<file path="src/rtl/io_bus_pkg.sv">
// Shared I/O address map: address field positions, device slots
// and sequencer state encoding for the I/O bus controller.
package io_bus_pkg;

   localparam int ADDR_W   = 7;
   localparam int DEV_LSB  = 4;
   localparam int DEV_W    = 3;
   localparam int REG_LSB  = 0;
   localparam int REG_W    = 4;
   localparam int NUM_SLOT = 8;
   localparam int NUM_DEVS = 4;

   localparam logic [DEV_W-1:0] DEV_TIMER = 3'd0;
   localparam logic [DEV_W-1:0] DEV_GPIO  = 3'd1;
   localparam logic [DEV_W-1:0] DEV_UART  = 3'd2;
   localparam logic [DEV_W-1:0] DEV_SPI   = 3'd3;

   typedef enum logic [1:0] {
      ST_IDLE   = 2'd0,
      ST_ACCESS = 2'd1,
      ST_DONE   = 2'd2
   } bus_state_t;

   function automatic logic [NUM_SLOT-1:0] dev_onehot(
      input logic [DEV_W-1:0] dev
   );
      return NUM_SLOT'(1) << dev;
   endfunction

   // Slots at or above NUM_DEVS are reserved and answer with an error.
   function automatic logic dev_reserved(
      input logic [DEV_W-1:0] dev
   );
      return dev >= DEV_W'(NUM_DEVS);
   endfunction

endpackage

</file>
<file path="src/rtl/io_bus_timeout.sv">
// Wait counter for ACCESS: counts enabled cycles, flags expiry on the
// LIMIT-th one. Ports: clk, rst_n, clear, enable -> expired.
module io_bus_timeout #(
   parameter int LIMIT = 64
) (
   input  logic clk,
   input  logic rst_n,
   input  logic clear,
   input  logic enable,
   output logic expired
);

   localparam int CW = $clog2(LIMIT + 1);

   logic [CW-1:0] cnt;

   always_ff @(posedge clk or negedge rst_n) begin
      if (!rst_n) begin
         cnt <= '0;
      end else if (clear) begin
         cnt <= '0;
      end else if (enable) begin
         cnt <= cnt + CW'(1);
      end
   end

   // Combinational so the FSM leaves ACCESS after exactly LIMIT cycles.
   assign expired = enable && (cnt == CW'(LIMIT - 1));

endmodule

</file>
<file path="src/rtl/io_bus_controller.sv">
// Sequencer from the CPU load/store port onto the I/O peripheral bus:
// address decode, one transaction per request, ready handshake, data
// steering and bus-error reporting for reserved slots.
// Ports: Clock/Reset_n; CPU side IoReq/IoWrite/IoAddr/IoWrData ->
// IoRdData/IoDone/IoErr/IoBusy; device side DevSel/RegAddr/DevWrEn/
// DevRdEn/DevWrData, DevRdData/DevReady.
// Option: define IO_BUS_TIMEOUT_EN to abort ACCESS after TIMEOUT_CYCLES.
module io_bus_controller
   import io_bus_pkg::*;
#(
   parameter int TIMEOUT_CYCLES = 64,
   parameter int DATA_W         = 32
) (
   input  logic                         Clock,
   input  logic                         Reset_n,
   input  logic                         IoReq,
   input  logic                         IoWrite,
   input  logic [ADDR_W-1:0]            IoAddr,
   input  logic [DATA_W-1:0]            IoWrData,
   output logic [DATA_W-1:0]            IoRdData,
   output logic                         IoDone,
   output logic                         IoErr,
   output logic                         IoBusy,
   output logic [NUM_SLOT-1:0]          DevSel,
   output logic [REG_W-1:0]             RegAddr,
   output logic                         DevWrEn,
   output logic                         DevRdEn,
   output logic [DATA_W-1:0]            DevWrData,
   input  logic [NUM_SLOT*DATA_W-1:0]   DevRdData,
   input  logic [NUM_SLOT-1:0]          DevReady
);

   bus_state_t state, state_nx;

   logic              wr_q;
   logic [DEV_W-1:0]  dev_q;
   logic [REG_W-1:0]  reg_q;
   logic [DATA_W-1:0] wdata_q;
   logic [DATA_W-1:0] rd_q;
   logic              err_q;

   logic [DEV_W-1:0]  req_dev;
   logic              req_rsvd;
   logic              in_access;
   logic              ready_sel;
   logic              expired;
   logic [DATA_W-1:0] rd_slice;

   assign req_dev   = IoAddr[DEV_LSB +: DEV_W];
   assign req_rsvd  = dev_reserved(req_dev);
   assign in_access = (state == ST_ACCESS);
   assign ready_sel = DevReady[dev_q];

   always_comb begin
      rd_slice = '0;
      for (int i = 0; i < NUM_SLOT; i++) begin
         if (dev_q == DEV_W'(i)) begin
            rd_slice = DevRdData[i*DATA_W +: DATA_W];
         end
      end
   end

`ifdef IO_BUS_TIMEOUT_EN
   io_bus_timeout #(
      .LIMIT (TIMEOUT_CYCLES)
   ) u_timeout (
      .clk     (Clock),
      .rst_n   (Reset_n),
      .clear   (!in_access),
      .enable  (in_access),
      .expired (expired)
   );
`else
   logic unused_timeout_cfg;
   assign unused_timeout_cfg = ^TIMEOUT_CYCLES;
   assign expired = 1'b0;
`endif

   always_ff @(posedge Clock or negedge Reset_n) begin
      if (!Reset_n) begin
         state <= ST_IDLE;
      end else begin
         state <= state_nx;
      end
   end

   always_comb begin
      state_nx = state;
      unique case (state)
         ST_IDLE: begin
            if (IoReq) begin
               state_nx = req_rsvd ? ST_DONE : ST_ACCESS;
            end
         end
         ST_ACCESS: begin
            if (ready_sel || expired) begin
               state_nx = ST_DONE;
            end
         end
         ST_DONE: begin
            state_nx = ST_IDLE;
         end
         default: begin
            state_nx = ST_IDLE;
         end
      endcase
   end

   always_ff @(posedge Clock or negedge Reset_n) begin
      if (!Reset_n) begin
         wr_q    <= 1'b0;
         dev_q   <= '0;
         reg_q   <= '0;
         wdata_q <= '0;
         rd_q    <= '0;
         err_q   <= 1'b0;
      end else begin
         if (state == ST_IDLE && IoReq) begin
            wr_q    <= IoWrite;
            dev_q   <= req_dev;
            reg_q   <= IoAddr[REG_LSB +: REG_W];
            wdata_q <= IoWrData;
            rd_q    <= '0;
            err_q   <= req_rsvd;
         end else if (in_access) begin
            // Ready beats a same-cycle timeout.
            if (ready_sel) begin
               rd_q  <= wr_q ? '0 : rd_slice;
               err_q <= 1'b0;
            end else if (expired) begin
               rd_q  <= '0;
               err_q <= 1'b1;
            end
         end
      end
   end

   assign DevSel    = in_access ? dev_onehot(dev_q) : '0;
   assign DevWrEn   = in_access && wr_q;
   assign DevRdEn   = in_access && !wr_q;
   assign RegAddr   = reg_q;
   assign DevWrData = wdata_q;

   assign IoDone   = (state == ST_DONE);
   assign IoErr    = IoDone && err_q;
   assign IoRdData = IoDone ? rd_q : '0;
   assign IoBusy   = (state != ST_IDLE);

endmodule
</file>
<file path="config.mk">
export PLATFORM = asap7
export DESIGN_NAME = io_bus_controller
export DESIGN_NICKNAME = d
export VERILOG_FILES = /design/src/rtl/io_bus_pkg.sv /design/src/rtl/io_bus_timeout.sv /design/src/rtl/io_bus_controller.sv
export SDC_FILE = /design/constraint.sdc
export NUM_CORES = 1
export LEC_CHECK = 0
export ABC_AREA = 1
export BUFFER_PORTS_ARGS = -buffer_cell BUFx2_ASAP7_75t_R
export CELL_PAD_IN_SITES_DETAIL_PLACEMENT = 1
export CELL_PAD_IN_SITES_GLOBAL_PLACEMENT = 1
export CORE_AREA = 1 1 17.9 18.1
export CORNER = BC
export DETAILED_ROUTE_END_ITERATION = 8
export DIE_AREA = 0 0 18.9 19.1
export PLACE_DENSITY_LB_ADDON = 0.1
export SYNTH_ARGS = -nofsm -noshare
export SYNTH_HDL_FRONTEND = slang
export SYNTH_HIERARCHICAL = 1
export SYNTH_MINIMUM_KEEP_SIZE = 0
export SYNTH_SLANG_ARGS = --single-unit
</file>
<file path="constraint.sdc">
# times in ps, capacitances in fF
create_clock -name Clock -period 259 [get_ports Clock]
set_clock_uncertainty 20 [all_clocks]
set_input_delay 25.9 -clock Clock [delete_from_list [all_inputs] [get_ports Clock]]
set_output_delay 25.9 -clock Clock [all_outputs]
set_load 5 [all_outputs]
</file>
==> run_results.csv, run 1 <==
group,metric,value,unit
outcome,status,"finished, violations left",
outcome,violations,"negative setup slack",
power_and_ir_drop,clock_power_share,7.5,%
cells_and_area,n_antenna_cell,0,
global_routing,grt_pass1_vias,10742,
sta,finalCritPeriodShare,100,%
die,start_util,35.1,%
cts,h-tree-depth,3,
synth,synth_cell_type_count,26,
min_path,hp-class,"in -> reg",
worst_setup_path,end_kind,"flip-flop",
die,die_area,361,µm²
cells_and_area,fill_cells,2365,
synth,syn-cell-area,101,µm²
place,dpl-instance-area,133,µm²
sta,hold_viol,0,
synth,synth_top_area_cell,"DFFASRHQNx1",
cts,clk_latency,48,ps
global_routing,grt_pass1_wl,5810,µm
synth,synth_top_flop_cell,"DFFASRHQNx1",
die,row_count,63,
power_and_ir_drop,power,4540,µW
power_and_ir_drop,seqPwrFrac,16.2,%
synth,ys_warn_count,32,
power_and_ir_drop,peakVddDrop,7260,µV
worst_setup_path,max_stage_delay,47,ps
detailed_routing,drtIter0Drc,156,
cells_and_area,regArea,28.4,µm²
job,drv_cap,0,
worst_setup_path,cp.arrival,274,ps
cts,cts_buffers,9,
sta,slew_headroom,52.2,%
sta,period_needed,260,ps
worst_setup_path,required,273,ps
synth,synthMostInstantiatedCell,"AND3x1",
synth,synth_common_cells,"AND3x1, INVx1, NOR2x1",
die,io_pins,388,
place,place.gp.congestion,0.584,
power_and_ir_drop,powerDensity,28200,nW/µm²
sta,fmax,3850,MHz
cells_and_area,nNetsFinal,1873,
cts,cts_root_buf,"BUFx4",
worst_setup_path,worstPathMaxFanout,39,
place,dp_worst_setup_slack,14.5,ps
synth,async_flop_share,100,%
die,die_x,18.9,µm
place,hpwlAfterDp,2820,µm
power_and_ir_drop,leakage,0.0977,µW
detailed_routing,drtAntennaViolNets,0,
cells_and_area,fin_util,56.0,%
cts,ctsLongestPathBuffers,2,
global_routing,grt_max_degree,77,
cts,clk_pin_slew_worst_paths,18,ps
synth,netlist_instances,818,
worst_setup_path,crit_chain,"BUFx6f, INVx5, BUFx6f, AND4x1, NOR3x1, AND3x1, BUFx2, OAI21x1",
global_routing,grtUsageTotal,12.8,%
power_and_ir_drop,p_sw_share,47.4,%
die,die_y,19.1,µm
power_and_ir_drop,p_sw,2150,µW
power_and_ir_drop,combPwrFrac,76.3,%
worst_setup_path,crit_top_cell,"BUFx6f",
die,coreArea,287,µm²
worst_setup_path,critPathLaunchType,"flip-flop",
sta,drv_slew,0,
detailed_routing,vias,11077,
detailed_routing,wl_per_cell,2.35,µm
sta,rsz0062_at_grt,"yes",
detailed_routing,vias_per_cell,6.53,
synth,post_synth_main_area_contributors,"DFFASRHQNx1, AND3x1, OAI21x1, NOR2x1, NAND3x1",
place,port_buffers,387,
cells_and_area,syn2layout_area_growth,59.8,%
cts,clock-sinks,75,
cells_and_area,drive_gt1_share,54.3,%
worst_setup_path,criticalPathCategory,"reg -> reg",
detailed_routing,wirelength,3980,µm
synth,ys_seq_elements,75,
worst_setup_path,slowest_stage,"DFFASRHQNx1",
synth,avgSynthCellArea,0.123,µm²
sta,finalSetupViolations,4,
power_and_ir_drop,p_int,2390,µW
synth,synth_top_area_share,28.3,%
cts,cts_tree,"built",
global_routing,grt_overflow,0,
sta,worst_slack,-0.645,ps
cells_and_area,multiInputGateArea,61.4,µm²
detailed_routing,drc,0,
synth,synth-seq-area-share,28.3,%
sta,tightest_slew,153,ps
detailed_routing,first_pass_iters,4,
cells_and_area,final_area,161,µm²
-- logic make-up after synthesis --
family / count (synthesis) / synth area share, %
AND/OR/NAND/NOR: 396 / 39.9
flip-flops: 75 / 28.3
buffers and inverters: 166 / 11.3
other: 1 / 0.0435
AO/OA/AOI/OAI: 180 / 20.5
-- worst max-delay path, delay by kind of cell, from the launching register on --
kind,cells,cell delay (ps)
buffers and inverters,4,69
DFF,1,47
AOI/OAI and AO/OA,1,9
and+or+nand+nor,3,63
-- flip-flops by register name, summed over array words and instances (netlist names) --
register / count
DevWrData: 32
wr_q: 1
RegAddr: 4
rd_q: 32
err_q: 1
state: 2
dev_q: 3
-- final timing paths --
path / slack [ps] / end / startpoint / depth (start not counted)
max: -0.6 / rd_q[20] / dev_q[1] / 8
min: 1 / rd_q[10] / DevRdData[10] / 6
max reg2reg: -0.6 / rd_q[20] / dev_q[1] / 8
min reg2reg: 19 / err_q / err_q / 1
max in group asynchronous: 176 / rd_q[3] / Reset_n / 5
min in group asynchronous: 7 / DevWrData[1] / Reset_n / 5
-- area by class of cell --
type / count / share of cell area, %
Clock buffer: 15 / 1.23
Inverter: 88 / 2.48
Multi-Input combinational cell: 578 / 38.2
Sequential cell: 75 / 17.7
Tap cell: 126 / 2.29
Tie cell: 75 / 2.04
Timing Repair Buffer: 739 / 36.1
-- per-layer routing --
metal | part of all wire [%] | vias to the layer above | track usage (%) | wire (µm)
M1 | - | 4232 | - | -
M2 | 36 | 5845 | 27.0 | 1440
M3 | 44 | 777 | 23.8 | 1770
M4 | 12 | 223 | 6.26 | 487
M5 | 7.1 | 0 | 6.00 | 284
M6 | 0 | 0 | 0 | 0
M7 | 0 | - | 0 | 0
-- placed cells by master, fill, tap and decap left out, types with 5 or more instances in the layout --
cell type and count:
AND2x2 12, AND3x1 160, AND4x1 27, AO21x1 43
AOI22x1 31, BUFx12f 5, BUFx2 668, BUFx3 34
BUFx4 12, BUFx4f 5, BUFx6f 23, DFFASRHQNx1 75
INVx1 82, INVx2 5, NAND2x1 5, NAND3x1 37
NOR2x1 82, NOR2x2 8, NOR3x1 28, OA211x2 28
OA21x2 5, OAI21x1 70, OR2x2 32, TIEHIx1 75
-- power by group through the flow --
stage | combinational [µW] | clock, µW | sequential [µW]
after floorplan | 2330 | 0 | 735
after global routing | 3590 | 359 | 742
after global placement | 2790 | 0 | 740
after CTS | 3220 | 347 | 728
final | 3460 | 341 | 733
after detailed placement | 2800 | 0 | 744
-- metrics by stage --
step           hold slack (ps)  TNS, ps  std cells
2_1_floorplan            -11.0        0        892
3_3_place_gp              19.7        0       1364
3_5_place_dp              18.9        0       1364
4_1_cts                 0.0223        0       1662
5_1_grt                  0.183    -21.7       1696
6_report                  1.41   -0.983       1696
-- what timing repair did --
action | in CTS | in global routing
endpoints found under the setup margin | 41 | 38
pin swaps | 1 | 12
endpoints found under the hold margin | 97 | 2
hold buffers | 278 | 2
gates cloned | 1 | 9
resized for setup | 11 | 28
setup buffers | 5 | 24
(Power assumes the default switching activity.)
==> run 2: changes to the inputs <==
--- a/config.mk
+++ b/config.mk
@@ -13,6 +13,7 @@
 export CORNER = BC
 export DETAILED_ROUTE_END_ITERATION = 8
 export DIE_AREA = 0 0 18.9 19.1
+export MAX_ROUTING_LAYER = M5
 export PLACE_DENSITY_LB_ADDON = 0.1
 export SYNTH_ARGS = -nofsm -noshare
 export SYNTH_HDL_FRONTEND = slang
==> run 2 against run 1 <==
  * The flow still finishes with violations (negative setup slack)
  * Clock power is 11% lower
  * Critical path type unchanged
  * Highest routed layer unchanged
  * First-iteration DRC count is 53% higher
  * Via count decreased by 2.7%
==> run_results.csv, run 2 (synthesis results as in run 1) <==
group,metric,value,unit
power_and_ir_drop,p_sw_share,48.6,%
cells_and_area,fin_util,55.4,%
detailed_routing,drc,0,
sta,drv_slew,0,
place,dp_worst_setup_slack,12.8,ps
die,die_y,19.1,µm
cells_and_area,fin_cells,1690,
place,place.gp.congestion,0.633,
power_and_ir_drop,p_int,2270,µW
sta,finalSetupViolations,17,
worst_setup_path,worstPathMaxFanout,76,
power_and_ir_drop,leakage,0.0947,µW
place,dp.cells,1364,
power_and_ir_drop,clock_power_share,6.8,%
detailed_routing,wl_per_cell,2.28,µm
place,port_buffers,387,
place,hpwlAfterDp,2810,µm
cts,cts_root_buf,"BUFx4",
min_path,hp-class,"in -> reg",
worst_setup_path,cp.arrival,298,ps
cells_and_area,n_antenna_cell,0,
global_routing,grt_max_degree,77,
power_and_ir_drop,p_sw,2140,µW
cells_and_area,final_common_cell,"BUFx2",
outcome,violations,"negative setup slack",
power_and_ir_drop,peakVddDrop,7000,µV
global_routing,grtUsageTotal,16.4,%
cells_and_area,drive_gt1_share,54.1,%
cts,ctsLongestPathBuffers,2,
job,drv_cap,0,
power_and_ir_drop,seqPwrFrac,16.5,%
detailed_routing,drtAntennaViolNets,0,
sta,period_needed,273,ps
die,die_x,18.9,µm
die,io_pins,388,
worst_setup_path,r2r_setup_slack,-14,ps
detailed_routing,first_pass_iters,4,
cts,h-tree-depth,3,
worst_setup_path,end_kind,"flip-flop",
detailed_routing,vias_per_cell,6.38,
sta,hold_viol,0,
sta,slew_headroom,23.6,%
detailed_routing,wirelength,3850,µm
cts,cts_tree,"built",
detailed_routing,drtIter0Drc,238,
sta,tightest_slew,245,ps
outcome,status,"finished, violations left",
sta,finalCritPeriodShare,105,%
sta,holdWs,1.13,ps
power_and_ir_drop,combPwrFrac,76.6,%
cells_and_area,syn2layout_area_growth,57.8,%
cells_and_area,nNetsFinal,1866,
cells_and_area,layout_common_cells,"BUFx2, AND3x1, INVx1",
power_and_ir_drop,powerDensity,27800,nW/µm²
cts,clock-sinks,75,
place,dpl-instance-area,133,µm²
worst_setup_path,criticalPathCategory,"reg -> reg",
sta,fmax,3660,MHz
global_routing,grt_pass1_wl,5730,µm
die,coreArea,287,µm²
global_routing,grt_overflow,0,
global_routing,grt_pass1_vias,10660,
detailed_routing,vias,10774,
cts,clk_pin_slew_worst_paths,24,ps
worst_setup_path,required,284,ps
worst_setup_path,critPathLaunchType,"flip-flop",
cts,cts_buffers,9,
cells_and_area,final_area,159,µm²
die,die_area,361,µm²
die,row_count,63,
sta,worst_slack,-14.2,ps
die,start_util,35.1,%
cts,clk_latency,48,ps
## run 2: cell count changes in the layout (fill, tap and decap cells not counted), sizes merged
cell,change
BUF,-12
INV,+6
## run 2: worst max-delay path, stage by stage, from the launching register on
cell	delay, ps
DFFASRHQNx1	45
BUFx3	19
AND3x2	29
BUFx6f	24
NOR2x1	21
AO21x1	20
BUFx2	15
## run 2: routing by layer
metal  vias to the layer above  wire length (µm)  part of all wire [%]  GRT usage, %
M1                        4219                 -                     -             -
M2                        5627              1430                    37          27.8
M3                         717              1700                    44          23.1
M4                         211               437                    11          5.42
M5                           0               274                   7.1          5.54
M6                           0                 0                     0             -
M7                           -                 0                     0             -
## run 2: power by group through the flow
| stage | Clock [µW] | Combinational (µW) | Sequential [µW] |
|---|---|---|---|
| global route | 321 | 3520 | 739 |
| global placement | 0 | 2790 | 740 |
| floorplan | 0 | 2330 | 735 |
| detailed placement | 0 | 2800 | 743 |
| finish | 302 | 3380 | 730 |
| CTS | 308 | 3240 | 725 |
## run 2: metrics by stage
step                power, µW  TNS, ps
CTS                      4270        0
finish                   4410     -157
floorplan                3060        0
global placement         3530        0
global route             4580    -22.4
detailed placement       3550        0
## run 2: path summary, 6_finish.rpt
path	end	cells past startpoint	from
worst max-delay path	DevWrData[9]	6	state[1]
worst min-delay path	DevWrData[28]	5	IoWrData[28]
worst min register to register	err_q	1	err_q
worst max register to register	DevWrData[9]	6	state[1]
max in group asynchronous	dev_q[0]	5	Reset_n
min in group asynchronous	DevWrData[2]	5	Reset_n
## run 2: repair_timing
item                                    4_1_cts  5_1_grt
setup buffers                                 4       14
endpoints found under the setup margin       41       40
pin swaps                                     3        5
gates cloned                                  1        3
hold endpoints to repair                     97        8
resized for setup                            13       12
hold buffers                                278       11
## run 2: area by class of cell
| type | count | area, µm² |
|---|---|---|
| clock buffers | 10 | 1.15 |
| clock inverters | 6 | 0.554 |
| fillers | 2361 | 128 |
| inverters | 88 | 3.98 |
| multi-input cells | 578 | 61.3 |
| flip-flops and latches | 75 | 28.4 |
| well taps | 126 | 3.67 |
| tie cells | 75 | 3.28 |
| repair buffers | 732 | 56.3 |
